### config.mk
export PLATFORM = ihp-sg13g2
export DESIGN_NAME = spi_slave
export DESIGN_NICKNAME = d
export VERILOG_FILES = /design/src/rtl/spi_slave.sv
export SDC_FILE = /design/constraint.sdc
export NUM_CORES = 1
export LEC_CHECK = 0
export BUFFER_PORTS_ARGS = -buffer_cell sg13g2_buf_2
export CAP_MARGIN = 5
export CORE_MARGIN = 24
export CORE_UTILIZATION = 61
export DETAILED_ROUTE_END_ITERATION = 12
export GPL_TIMING_DRIVEN = 0
export PLACE_DENSITY_LB_ADDON = 0.05
export SETUP_SLACK_MARGIN = 0.15
export SLEW_MARGIN = 20
export SYNTH_ARGS = -nofsm -noshare
export SYNTH_HDL_FRONTEND = slang
export SYNTH_SLANG_ARGS = --single-unit
### constraint.sdc
create_clock -name clk6x -period 3.95 [get_ports clk6x]
set_clock_uncertainty 0.1 [all_clocks]
set_input_delay 0.395 -clock clk6x [delete_from_list [all_inputs] [get_ports clk6x]]
set_output_delay 0.395 -clock clk6x [all_outputs]
set_load 0.03 [all_outputs]
### src/rtl/spi_slave.sv
// spi_slave
//   SPI mode-0 slave front end running entirely in the clk6x domain. The SPI
//   pins are oversampled, received bytes are assembled MSB first and flagged
//   as header (first byte of a chip-select frame) or data byte, and a single
//   byte transmit buffer is shifted out on MISO.
//
// Ports
//   clk6x            system clock, rising edge
//   reset            synchronous, active-high reset
//   spi_clk_i        SCK pin (async, idle low)
//   spi_csn_i        chip select pin (async, active low)
//   spi_mosi_i       MOSI pin (async)
//   spi_miso_o       MISO data, MSB of the tx shift register
//   spi_miso_drive_o MISO output enable, high while synchronized CSn is low
//   rx_byte_o        last completed received byte
//   rx_hdr_en_o      one-cycle pulse: first byte of the frame completed
//   rx_db_en_o       one-cycle pulse: later byte of the frame completed
//   tx_byte_i        response byte
//   tx_en_i          strobe capturing tx_byte_i (only between bytes)

module spi_slave (
    input  logic       clk6x,
    input  logic       reset,
    input  logic       spi_clk_i,
    input  logic       spi_csn_i,
    input  logic       spi_mosi_i,
    output logic       spi_miso_o,
    output logic       spi_miso_drive_o,
    output logic [7:0] rx_byte_o,
    output logic       rx_hdr_en_o,
    output logic       rx_db_en_o,
    input  logic [7:0] tx_byte_i,
    input  logic       tx_en_i
);

    // [0],[1] synchronize; [2] is the previous synchronized value for edges.
    logic [2:0] sck_q,  sck_d;
    logic [2:0] csn_q,  csn_d;
    logic [2:0] mosi_q, mosi_d;

    logic [2:0] bit_cnt_q,  bit_cnt_d;
    logic [7:0] rx_shift_q, rx_shift_d;
    logic [7:0] tx_shift_q, tx_shift_d;
    logic [7:0] rx_byte_q,  rx_byte_d;
    logic       first_q,    first_d;
    logic       hdr_q,      hdr_d;
    logic       db_q,       db_d;

    logic       sck_rise;
    logic       sck_fall;
    logic       csn_high;
    logic       csn_rise;
    logic       mosi_bit;
    logic [7:0] rx_next;

    assign sck_rise = sck_q[1] & ~sck_q[2];
    assign sck_fall = ~sck_q[1] & sck_q[2];
    assign csn_high = csn_q[1];
    assign csn_rise = csn_q[1] & ~csn_q[2];
    // MOSI runs through the same three-deep pipeline as SCK; it is stable
    // around the rising edge, so the oldest stage lines up with the edge.
    assign mosi_bit = mosi_q[2];
    assign rx_next  = {rx_shift_q[6:0], mosi_bit};

    always_comb begin
        sck_d      = {sck_q[1:0],  spi_clk_i};
        csn_d      = {csn_q[1:0],  spi_csn_i};
        mosi_d     = {mosi_q[1:0], spi_mosi_i};
        bit_cnt_d  = bit_cnt_q;
        rx_shift_d = rx_shift_q;
        tx_shift_d = tx_shift_q;
        rx_byte_d  = rx_byte_q;
        first_d    = first_q;
        hdr_d      = 1'b0;
        db_d       = 1'b0;

        if (csn_high) begin
            // Idle / end of frame: drop any partial byte and rearm the header.
            bit_cnt_d  = 3'd0;
            rx_shift_d = 8'h00;
            first_d    = 1'b1;
            if (csn_rise) begin
                tx_shift_d = 8'h00;
            end else if (tx_en_i) begin
                tx_shift_d = tx_byte_i;
            end
        end else begin
            if (sck_rise) begin
                rx_shift_d = rx_next;
                bit_cnt_d  = bit_cnt_q + 3'd1;
                if (bit_cnt_q == 3'd7) begin
                    rx_byte_d  = rx_next;
                    hdr_d      = first_q;
                    db_d       = ~first_q;
                    first_d    = 1'b0;
                    // Flush the leftover bit so an unanswered byte reads 0x00.
                    tx_shift_d = 8'h00;
                end
            end else if (sck_fall && (bit_cnt_q != 3'd0)) begin
                tx_shift_d = {tx_shift_q[6:0], 1'b0};
            end

            if (tx_en_i && (bit_cnt_q == 3'd0)) begin
                tx_shift_d = tx_byte_i;
            end
        end
    end

    always_ff @(posedge clk6x) begin
        if (reset) begin
            sck_q      <= 3'b000;
            csn_q      <= 3'b111;
            mosi_q     <= 3'b000;
            bit_cnt_q  <= 3'd0;
            rx_shift_q <= 8'h00;
            tx_shift_q <= 8'h00;
            rx_byte_q  <= 8'h00;
            first_q    <= 1'b1;
            hdr_q      <= 1'b0;
            db_q       <= 1'b0;
        end else begin
            sck_q      <= sck_d;
            csn_q      <= csn_d;
            mosi_q     <= mosi_d;
            bit_cnt_q  <= bit_cnt_d;
            rx_shift_q <= rx_shift_d;
            tx_shift_q <= tx_shift_d;
            rx_byte_q  <= rx_byte_d;
            first_q    <= first_d;
            hdr_q      <= hdr_d;
            db_q       <= db_d;
        end
    end

    assign spi_miso_o       = tx_shift_q[7];
    assign spi_miso_drive_o = ~csn_q[1];
    assign rx_byte_o        = rx_byte_q;
    assign rx_hdr_en_o      = hdr_q;
    assign rx_db_en_o       = db_q;

endmodule

# Yosys cells after proc, flatten, opt, wreduce, memory -nomap -nowiden
# Index checks and enable logic that the tools add are counted.
# Widths: inputs -> output; s select.
[word_totals]
regBits = 38
elab_cells = 41
input_bits = 14
[classes]
bitwise = 10
n_addsub = 1
reduce_logical = 10
n_mux = 7
n_eq_ne = 3
[ops]
columns = ["operator", "count"]
rows = [
  ["$mux 8", 7],
  ["$not 1->1", 7],
  ["$reduce_and 3->1", 2],
  ["$ne 4x2->1 const B", 1],
  ["$reduce_bool 4->1", 1],
  ["$reduce_or 4->1", 1],
  ["$add 3x1->3 const B", 1],
  ["$and 1x1->1", 3],
  ["$eq 3x3->1 const B", 1],
  ["$logic_not 3->1", 1],
  ["$ne 3x2->1 const B", 1],
  ["$reduce_bool 3->1", 1],
  ["$logic_and 1x1->1", 2],
  ["$reduce_and 2->1", 1],
  ["$reduce_or 2->1", 1],
]

# Logic depth before layout (Yosys ltp)
# Gate-level depths: netlist (run 1).
[depth]
ltp_word = 7
ltp_mapped = 7
depth_no_buf = 5

# Worst setup path before layout (run 1)
# Ideal clock, no wire load.
[synth_path]
kind = "in2reg"
startpoint = "input port tx_en_i"
endpoint = "register tx_shift_q[6]"
required_time_ns = 3.721
stages = 7
slack_ns = 2.593
arrival_time_ns = 1.128
path_cell_list = "buf_4 and2_1 buf_8 nor4_2 buf_8 or3_2 a21oi_2"
[synth_via]
elab_chain_len = 3
[synth_rtl]
columns = ["element", "line", "source"]
rows = [
  ["start: declaration", "33", "input logic tx_en_i"],
  ["$logic_and 1x1->1", "103", "if (tx_en_i && (bit_cnt_q == 3'd0)) begin"],
  ["$ne 4x2->1 (no source line) (tied with other cells)", "n/a", ""],
  ["$reduce_and 3->1 (no source line) or $mux 8 (tied branches)", "n/a", ""],
  ["end signal: assignment", "127", "tx_shift_q <= tx_shift_d;"],
  ["end: declaration", "43", "logic [7:0] tx_shift_q, tx_shift_d;"],
]
# Several ways; a longest one is shown, not always the timed one.
# A chain may end at the register's enable or synchronous reset.

# Worst setup path in the final report (run 1)
[layout_path]
startpoint = "register bit_cnt_q[0]"
endpoint = "register tx_shift_q[7]"
[layout_via]
elab_chain_len = 4
[layout_rtl]
columns = ["element", "line", "source"]
rows = [
  ["start: declaration", "41", "logic [2:0] bit_cnt_q, bit_cnt_d;"],
  ["start signal: assignment", "125", "bit_cnt_q <= bit_cnt_d;"],
  ["$logic_not 3->1 or $reduce_bool 3->1 (tied branches)", "103, 99", ""],
  ["$logic_and 1x1->1 (on tied branches)", "103, 99", ""],
  ["$ne 4x2->1 (no source line) (tied with other cells)", "n/a", ""],
  ["$reduce_and 3->1 (no source line) or $mux 8 (tied branches)", "n/a", ""],
]
# Several ways; a longest one is shown, not always the timed one.

==> out/qor.txt, run 1 <==
Max cap viols: 0
Yosys warnings: 1
Post-CTS Setup Repair Bufs: 0
Cts bufs inserted: 9
Sequential area share after synthesis: 54.6%
Die W: 123 µm
Full die area: 15100 µm²
Compound-Gate Fraction of Synth Area: 16.1%
Pin count of the biggest net entering global routing: 9
Pre-CTS WS: 2000 ps
GR Overflow Total: 0
# rows: 19
Post-CTS Resized: 0
Fraction of layout cells with a size suffix above 1: 22.0%
Cell Count Post-Placement: 262
Fin. max-slew vios: 0
Routed wire length per instance: 21.7 µm
1st-pass router iterations: 4
Status: finished, final reports clean
FILL cells: 221
Finished layout cell area: 4150 µm²
Final hold viol count: 0
Syn avg cell area: 18.3 µm²
Cell variety after synth: 29
Post-cts hold buffer count: 0
CTS tree: done
Iter 0 DRT Violations: 106
RSZ-0062 raised after global routing: false
Taps Inserted: 0
CP Launch Type: flop
CORE AREA: 5340 µm²
Final WL: 5.93 mm
Antenna diodes: 0
Largest family of logic cells by synthesized area: simple AND/OR/NAND/NOR gates
Slowest stage delay, CP: 300 ps
Post-Synthesis Cells: 186
Mux cell area share after synthesis: 0%
CP Max Fanout: 8
Crit-path slowest cell: nor4_2
Period utilisation layout: 47.8%
Io pins: 26
Placed inst area: 4000 µm²
Root Buffer: buf_4
Total track usage: 5.63%
Setup TNS: 0 ps
First-pass GRT wire length: 9.60 mm
#FFs+latches synth: 38
Crit path cell chain: nor3_2 -> buf_1 -> and2_1 -> buf_8 -> buf_1 -> nor4_2 -> buf_8 -> buf_1 -> or3_2 -> a21oi_2
Clock Sinks: 38
CTS HTree Levels: 3
Final setup viols: 0
Top area cells in the synthesized netlist: dfrbpq_1 55%, nand2_1 7.0%, a221oi_1 6.0%, a21oi_1 4.3%, nor2b_1 4.0%
P_leak: 99.3 nW
Max-slew headroom: 86.5%
Clock Pin Slew Worst Setup and Hold Paths: 40 ps
Tot Pwr: 746 µW
Area fraction of the dominant cell type after synthesis: 54.6%
Die H: 123 µm
Leading area contributor after synthesis: dfrbpq_1
Critical path's most frequent cell: buf_1
Via count: 1558
Mapped Area: 3410 µm²
Minimum clock period: 1890 ps
Critical path data arrival time: 1890 ps
Commonest cells after routing, fill and taps aside: 38 x dfrbpq_1, 38 x tiehi, 33 x nand2_1
DR top layer: Metal5
Max-fanout violation count: 0
I/O Buffers: 23
Fmax: 530 MHz
Maximum vdd drop: 0.00218 V
Antenna violations before repair: 0
Skew-Pair Late Insertion Delay: 230 ps
DR WL Metal4: 303 µm
Area growth syn-to-layout: 21.5%
Power Density: 180 nW/µm²
Setup CP Type: reg2reg
Crit. End Element: flop
Starting Density: 63.8%
Post-DP HPWL: 4.60 mm
Area fraction in and, or, nand and nor cells after synthesis: 21.6%
Worst-Margin Slew: 339 ps
DRC: 0
DR WL Metal3: 2.48 mm
Layout Nets: 287
Final worst setup slack: 2060 ps
HP Class: reg2reg
Non-filler cells, final: 273
Number of global-route vias before repair: 1543
WL Metal2: 3.12 mm
Xor/xnor cell area share of the yosys netlist: 1.28%
ANT nets after route: 0
CTS Buffer Depth: 2
GPL Wtd Cong: 0.480
Vias per cell: 5.71
Required @ worst endpoint: 3950 ps
## report_power, final
part	internal, mW	total (mW)	switching, mW
Combinational	0.0231	0.0491	0.0260
Sequential	0.525	0.528	0.00266
Clock	0.0849	0.169	0.0839
## state kept, by name (all words and copies together), names as in the netlist
register and flops:
rx_byte_o 8, tx_shift_q 8, rx_shift_q 7, bit_cnt_q 3
csn_q 3, mosi_q 3, sck_q 3, first_q 1
rx_db_en_o 1, rx_hdr_en_o 1
## cells by family after synthesis
family                    Yosys count
DFF                                38
xor gates and xnor gates            3
buffers and inverters              17
and+or+nand+nor                    80
other                               1
AOI/OAI and AO/OA                  47
## layout make-up
| type | instances | area [µm²] | area share, % |
|---|---|---|---|
| Sequential cell | 38 | 1860 | 44.9 |
| Clock buffer | 9 | 131 | 3.15 |
| Buffer | 13 | 189 | 4.55 |
| Tie cell | 38 | 276 | 6.65 |
| Multi-Input combinational cell | 130 | 1330 | 32.1 |
| Inverter | 4 | 21.8 | 0.525 |
| Timing Repair Buffer | 39 | 325 | 7.83 |
| Clock inverter | 2 | 10.9 | 0.263 |
## metal layers
metal	up-vias	GRT usage [%]
Metal1	812	-
Metal2	686	15.2
Metal3	57	8.11
Metal4	3	0.0901
Metal5	-	0
## synthesized netlist by cell type
| library cell | instances |
|---|---|
| a21o_1 | 1 |
| a21oi_1 | 16 |
| a21oi_2 | 8 |
| a221oi_1 | 14 |
| and2_1 | 2 |
| and4_2 | 1 |
| buf_1 | 3 |
| buf_2 | 1 |
| buf_4 | 5 |
| buf_8 | 3 |
| dfrbpq_1 | 38 |
| dlygate4sd2_1 | 1 |
| inv_1 | 4 |
| nand2_1 | 33 |
| nand2b_1 | 7 |
| nand3_1 | 1 |
| nand4_1 | 1 |
| nor2_1 | 4 |
| nor2b_1 | 15 |
| nor3_1 | 2 |
| nor3_2 | 2 |
| nor4_2 | 1 |
| o21ai_1 | 8 |
| or2_1 | 3 |
| or3_2 | 7 |
| or4_1 | 1 |
| tiehi | 1 |
| xnor2_1 | 1 |
| xor2_1 | 2 |
## worst max-delay path, delay by kind of cell, from the launching register on
kind	cells	cell delay [ps]
and+or+nand+nor	4	670
AOI/OAI and AO/OA	1	50
DFF	1	250
buffers and inverters	5	700
## worst paths after layout
kind,startpoint,endpoint,slack (ps),cells past startpoint
max,bit_cnt_q[0],tx_shift_q[7],2060,10
max reg2reg,bit_cnt_q[0],tx_shift_q[7],2060,10
min reg2reg,mosi_q[1],mosi_q[2],160,1
min,mosi_q[1],mosi_q[2],160,1
## stage by stage
stage	util (%)	hold WS, ps
after global routing	77.6	176
after CTS	77.6	168
after floorplan	-	146
final	77.6	162
after global placement	72.8	149
after detailed placement	74.9	156
Power figures use the tool's default switching activity.
==> run 2: changes to the inputs <==
ABC_AREA = 1   (was unset)
CORE_UTILIZATION = 51   (was 61)
clock period = 1.6 ns   (was 3.95 ns; I/O delays follow)
==> out/qor.txt, run 2 <==
Sequential area share after synthesis: 58.0% (was 54.6%)
Worst hold path startpoint: tx_byte_i[0] (was mosi_q[1])
Critical path data arrival time: 1330 ps (was 1890 ps)
WL Metal2: 2.68 mm (was 3.12 mm)
Minimum clock period: 1340 ps (was 1890 ps)
Syn avg cell area: 16.0 µm² (was 18.3 µm²)
Fraction of layout cells with a size suffix above 1: 20.1% (was 22.0%)
Non-filler cells, final: 289 (was 273)
Via count: 1335 (was 1558)
Worst-Margin Slew: 206 ps (was 339 ps)
P_leak: 139 nW (was 99.3 nW)
Crit-path slowest cell: dfrbpq_1 (was nor4_2)
Taps Inserted: 0 (unchanged)
# rows: 20 (was 19)
Final hold viol count: 0 (unchanged)
Setup crit start: sck_q[1] (was bit_cnt_q[0])
Commonest cells after routing, fill and taps aside: 38 x dfrbpq_1, 38 x tiehi, 30 x nand2_1 (was 38 x dfrbpq_1, 38 x tiehi, 33 x nand2_1)
DR WL Metal3: 2.17 mm (was 2.48 mm)
CTS tree: done (unchanged)
CORE AREA: 5990 µm² (was 5340 µm²)
Setup TNS: 0 ps (unchanged)
DR WL Metal4: 55 µm (was 303 µm)
Full die area: 16200 µm² (was 15100 µm²)
1st-pass router iterations: 4 (unchanged)
Most frequent cell after synthesis: dfrbpq_1 (unchanged)
Routed wire length per instance: 17.0 µm (was 21.7 µm)
Max-fanout violation count: 0 (unchanged)
Primary FF master, synth: dfrbpq_1 (unchanged)
Vias per cell: 4.62 (was 5.71)
Starting Density: 53.6% (was 63.8%)
I/O Buffers: 24 (was 23)
Layout Nets: 303 (was 287)
CP Max Fanout: 8 (unchanged)
Antenna violations before repair: 0 (unchanged)
Status: finished, final reports clean (unchanged)
Maximum vdd drop: 0.00433 V (was 0.00218 V)
Period utilisation layout: 83.7% (was 47.8%)
DRC: 0 (unchanged)
Clock Pin Slew Worst Setup and Hold Paths: 40 ps (about the same)
Setup CP Type: reg2reg (unchanged)
Power Density: 460 nW/µm² (was 180 nW/µm²)
Total track usage: 4.67% (was 5.63%)
Area fraction of the dominant cell type after synthesis: 58.0% (was 54.6%)
Leading area contributor after synthesis: dfrbpq_1 (unchanged)
Mapped Area: 3210 µm² (was 3410 µm²)
#FFs+latches synth: 38 (unchanged)
GR Overflow Total: 0 (unchanged)
Slowest stage delay, CP: 190 ps (was 300 ps)
R2r startpoint: sck_q[1] (was bit_cnt_q[0])
Max-slew headroom: 91.8% (was 86.5%)
Die H: 127 µm (was 123 µm)
Top area cells in the synthesized netlist: dfrbpq_1 58%, nand2_1 6.8%, o21ai_1 4.8%, a21oi_1 4.5%, inv_1 4.4% (was dfrbpq_1 55%, nand2_1 7.0%, a221oi_1 6.0%, a21oi_1 4.3%, nor2b_1 4.0%)
Area growth syn-to-layout: 24.5% (was 21.5%)
ANT nets after route: 0 (unchanged)
Required @ worst endpoint: 1590 ps (was 3950 ps)
Clock Sinks: 38 (unchanged)
HP Class: in2reg (was reg2reg)
RSZ-0062 raised after global routing: false (unchanged)
Crit. End Element: flop (unchanged)
Post-DP HPWL: 3.82 mm (was 4.60 mm)
First-pass GRT wire length: 8.16 mm (was 9.60 mm)
Number of global-route vias before repair: 1398 (was 1543)
CTS HTree Levels: 3 (unchanged)
Iter 0 DRT Violations: 72 (was 106)
GPL Wtd Cong: 0.507 (was 0.480)
Cell Count Post-Placement: 271 (was 262)
Antenna diodes: 0 (unchanged)
FILL cells: 326 (was 221)
Io pins: 26 (unchanged)
Die W: 127 µm (was 123 µm)
Cell variety after synth: 21 (was 29)
CTS Buffer Depth: 2 (unchanged)
Cts bufs inserted: 9 (unchanged)
Post-Synthesis Cells: 201 (was 186)
Final setup viols: 0 (unchanged)
Crit path cell chain: inv_2 -> nor2_2 -> inv_4 -> nor2_2 -> nand2_2 -> buf_1 -> buf_4 -> buf_1 -> nor3_1 (was nor3_2 -> buf_1 -> and2_1 -> buf_8 -> buf_1 -> nor4_2 -> buf_8 -> buf_1 -> or3_2 -> a21oi_2)
Skew-Pair Late Insertion Delay: 220 ps (was 230 ps)
Final WL: 4.90 mm (was 5.93 mm)
Fin. max-slew vios: 0 (unchanged)
CP Launch Type: flop (unchanged)
Root Buffer: buf_4 (unchanged)
Fmax: 747 MHz (was 530 MHz)
Pin count of the biggest net entering global routing: 9 (unchanged)
Max cap viols: 0 (unchanged)
Yosys warnings: 1 (unchanged)
Synth top cells by count: 38 x dfrbpq_1, 30 x nand2_1, 26 x inv_1 (was 38 x dfrbpq_1, 33 x nand2_1, 16 x a21oi_1)
-- run 2: cell types whose count changed in the layout (fill, tap and decap cells not counted), moves of 4 or more --
cell / before / now
a21oi_2: 8 / 0
a221oi_1: 14 / 0
buf_1: 19 / 13
buf_4: 14 / 10
dlygate4sd3_1: 0 / 4
inv_1: 6 / 28
nand2_2: 0 / 9
nand3_1: 1 / 10
nor2_1: 4 / 18
nor2_2: 0 / 10
nor2b_1: 15 / 9
o21ai_1: 8 / 17
or3_2: 7 / 0
-- run 2: final cells by class --
cell class,count,area (µm²),area share (%)
sequential,38,1860,46.6
multi-input combinational,129,1120,28.1
timing repair buffer,40,372,9.31
tie,38,276,6.91
inverter,28,160,4.00
clock buffer,9,131,3.27
buffer,5,61.7,1.54
clock inverter,2,10.9,0.273
-- run 2: final timing paths --
check	end	slack, ps	cells after the start
max	rx_hdr_en_o	260	9
min	tx_shift_q[0]	80	5
max reg2reg	rx_hdr_en_o	260	9
min reg2reg	rx_db_en_o	160	1
-- run 2: logic make-up (layout without fill, tap and decap cells) --
group	after synthesis	in the layout	synth area share (%)
and+or+nand+nor	96	96	25.5
other	1	38	0.226
DFF	38	38	58.0
buffers and inverters	33	84	6.90
AOI/OAI and AO/OA	33	33	9.33
-- run 2: critical path: cells and delay by family, from the launching register on --
kind,cells,cell delay (ps)
buffers and inverters,5,500
and+or+nand+nor,4,430
DFF,1,190
-- run 2: timing repair --
| item | CTS | global route |
|---|---|---|
| hold buffers | 4 | 0 |
| resized for setup | 0 | 2 |
| endpoints found under the hold margin | 5 | 0 |
| setup buffers | 0 | 3 |
| setup endpoints to repair | 0 | 15 |
-- run 2: through the flow --
step,total power [mW],utilization (%),setup WS (ps),cell area [µm²],hold WS (ps)
after floorplan,1.40,-,494,3480,136
after global placement,1.42,61.7,357,3690,143
after detailed placement,1.43,62.8,192,3760,147
after CTS,1.85,66.2,183,3970,70.2
after global routing,1.91,66.7,154,3990,61.7
final,1.84,66.7,260,3990,84.8
-- run 2: where the power goes --
part | switching [mW] | internal [mW]
sequential | 0.00742 | 1.30
clock | 0.204 | 0.209
combinational | 0.0646 | 0.0496
-- run 2: per-layer routing --
layer | global-route usage [%] | share of wire [%] | vias up
Metal1 | - | - | 798
Metal2 | 11.4 | 55 | 525
Metal3 | 7.65 | 44 | 12
Metal4 | 0 | 1.1 | 0
Metal5 | 0 | 0 | -
==> run 3: changes to the inputs <==
ABC_AREA = 0   (was 1)
CORE_UTILIZATION = 57   (was 51)
clock period = 1.37 ns   (was 1.6 ns; I/O delays follow)
==> out/qor.txt, run 3 (synthesis gave the netlist of run 1 again) <==
Die H: 125 µm (was 127 µm)
Tot Pwr: 2.27 mW (was 1.84 mW)
Commonest non-fill, non-tap cell in the layout: tiehi
Number of global-route vias before repair: 1686 (was 1398)
Finished layout cell area: 4730 µm² (was 3990 µm²)
Worst hold path startpoint: tx_byte_i[0] (unchanged)
Cell Count Post-Placement: 262 (was 271)
Max-fanout violation count: 0 (unchanged)
Flop-to-flop setup slack: -100 ps (was 260 ps)
Combinational share of power: 8.5% (was 6.2%)
Placed inst area: 4010 µm² (was 3760 µm²)
Failing checks: setup timing
Sequential Power Share: 67.2% (was 71.3%)
Power Density: 479 nW/µm² (was 460 nW/µm²)
CP Max Fanout: 8 (unchanged)
# rows: 19 (was 20)
P_leak: 92.9 nW (was 139 nW)
Max cap viols: 0 (unchanged)
Clock Pin Slew Worst Setup and Hold Paths: 50 ps (was 40 ps)
DRC: 0 (unchanged)
CTS tree: done (unchanged)
Setup CP Type: reg2reg (unchanged)
Final hold viol count: 0 (unchanged)
Switching Share: 16.0% (was 15.0%)
ANT nets after route: 0 (unchanged)
Fraction of layout cells with a size suffix above 1: 28.8% (was 20.1%)
Reg-to-Reg End: tx_shift_q[6] (was rx_hdr_en_o)
Worst reg-to-reg path cell count: 11 (was 9)
Via count: 1769 (was 1335)
Commonest cells after routing, fill and taps aside: 38 x tiehi, 34 x dfrbpq_1, 32 x nand2_1 (was 38 x dfrbpq_1, 38 x tiehi, 30 x nand2_1)
Total track usage: 6.53% (was 4.67%)
Starting Density: 61.5% (was 53.6%)
Clock Sinks: 38 (unchanged)
CTS HTree Levels: 3 (unchanged)
Final WL: 7.60 mm (was 4.90 mm)
Critical path data arrival time: 1460 ps (was 1330 ps)
Status: finished, violations left (was finished, final reports clean)
Required @ worst endpoint: 1360 ps (was 1590 ps)
Hold worst-path end: tx_shift_q[0] (unchanged)
Area growth syn-to-layout: 38.7% (was 24.5%)
Cts bufs inserted: 9 (unchanged)
R2r startpoint: bit_cnt_q[0] (was sck_q[1])
Fin. max-slew vios: 0 (unchanged)
GPL Wtd Cong: 0.494 (was 0.507)
Psw: 364 µW (was 276 µW)
Final worst setup slack: -96.6 ps (was 260 ps)
Clock power share: 24.3% (was 22.5%)
I/O Buffers: 23 (was 24)
First-pass GRT wire length: 11.2 mm (was 8.16 mm)
Fmax: 682 MHz (was 747 MHz)
Minimum clock period: 1470 ps (was 1340 ps)
Max-slew headroom: 89.7% (was 91.8%)
Root Buffer: buf_4 (unchanged)
FILL cells: 186 (was 326)
HP Class: in2reg (unchanged)
WHS Path Cells: 4 (was 5)
Die W: 125 µm (was 127 µm)
CP Launch Type: flop (unchanged)
Maximum vdd drop: 0.00284 V (was 0.00433 V)
Io pins: 26 (unchanged)
Pint: 1.90 mW (was 1.56 mW)
Taps Inserted: 0 (unchanged)
Antenna violations before repair: 0 (unchanged)
Crit. End Element: flop (unchanged)
1st-pass router iterations: 4 (unchanged)
RSZ-0062 raised after global routing: true (was false)
Final setup viols: 8 (was 0)
Layout Nets: 315 (was 303)
CTS Buffer Depth: 2 (unchanged)
Full die area: 15700 µm² (was 16200 µm²)
Skew-Pair Late Insertion Delay: 230 ps (was 220 ps)
CORE AREA: 5550 µm² (was 5990 µm²)
GR Overflow Total: 0 (unchanged)
Area occupied by registers: 1870 µm² (was 1860 µm²)
Non-filler cells, final: 306 (was 289)
Antenna diodes: 0 (unchanged)
Area taken by multi-input logic gates: 1340 µm² (was 1120 µm²)
Pin count of the biggest net entering global routing: 9 (unchanged)
Period utilisation layout: 107% (was 83.7%)
Iter 0 DRT Violations: 213 (was 72)
Worst-Margin Slew: 260 ps (was 206 ps)
Routed wire length per instance: 24.8 µm (was 17.0 µm)
Post-DP HPWL: 4.70 mm (was 3.82 mm)
Vias per cell: 5.78 (was 4.62)
-- run 3: cell count changes in the layout (fill, tap and decap cells not counted), sizes merged, moves of 2 or more --
cell / previous run / this run
nand2: 39 / 33
xor2: 0 / 2
nor2: 28 / 4
or3: 0 / 7
or2: 0 / 3
a21oi: 16 / 24
a221oi: 0 / 14
nor2b: 9 / 15
buf: 50 / 89
inv: 30 / 6
nand2b: 4 / 7
nand3: 10 / 1
o21ai: 17 / 8
-- run 3: area by class of cell --
type,count,share of cell area (%)
Sequential cell,38,39.5
Tie cell,38,5.83
Multi-Input combinational cell,130,28.4
Clock inverter,2,0.230
Inverter,4,0.498
Clock buffer,14,3.53
Buffer,13,4.37
Timing Repair Buffer,67,17.7
-- run 3: critical path: stages, from the launching register on --
cell	delay, ps
dfrbpq_2	190
nor3_2	140
buf_8	110
and2_1	100
buf_8	90
buf_16	60
nor4_2	30
buf_2	100
buf_8	90
buf_16	70
or3_2	180
a21oi_2	70
-- run 3: power by group through the flow --
| stage | Combinational [mW] | Sequential (mW) | Clock (mW) |
|---|---|---|---|
| 3_3_place_gp | 0.127 | 1.54 | 0 |
| 6_report | 0.193 | 1.52 | 0.551 |
| 3_5_place_dp | 0.139 | 1.54 | 0 |
| 5_1_grt | 0.206 | 1.52 | 0.608 |
| 4_1_cts | 0.176 | 1.52 | 0.559 |
| 2_1_floorplan | 0.0983 | 1.54 | 0 |
-- run 3: worst max-delay path by stage --
stage | startpoint | to | slack (ps) | cells past startpoint
floorplan | bit_cnt_q[1] | tx_shift_q[6] | 130 | 7
global placement | bit_cnt_q[1] | tx_shift_q[6] | -20 | 6
detailed placement | csn_q[1] | tx_shift_q[7] | -430 | 10
global route | bit_cnt_q[0] | tx_shift_q[7] | -150 | 11
CTS | bit_cnt_q[0] | tx_shift_q[1] | 20 | 12
finish | bit_cnt_q[0] | tx_shift_q[6] | -100 | 11
-- run 3: stage by stage --
stage / hold slack, ps / utilization (%) / TNS (ps) / setup WS [ps]
floorplan: 127 / - / 0 / 129
global placement: 149 / 70.2 / -43.4 / -22.1
detailed placement: 151 / 72.2 / -3820 / -428
CTS: 68.1 / 83.1 / 0 / 15.3
global route: 88.4 / 85.3 / -1030 / -150
finish: 101 / 85.3 / -580 / -96.6
-- run 3: timing repair --
action / 4_1_cts / 5_1_grt
hold endpoints to repair: 4 / 0
resized for setup: 39 / 10
hold buffers: 4 / 0
setup endpoints to repair: 28 / 26
pin swaps: 9 / 4
setup buffers: 17 / 7
-- run 3: per-layer routing --
layer   vias to the layer above  routed length [µm]  GRT usage (%)  part of all wire [%]
Metal5                        -                  31              0                  0.41
Metal4                        5                 889          0.976                    12
Metal3                      107                2770           8.89                    36
Metal2                      778                3910           17.4                    51
Metal1                      879                   -              -                     -
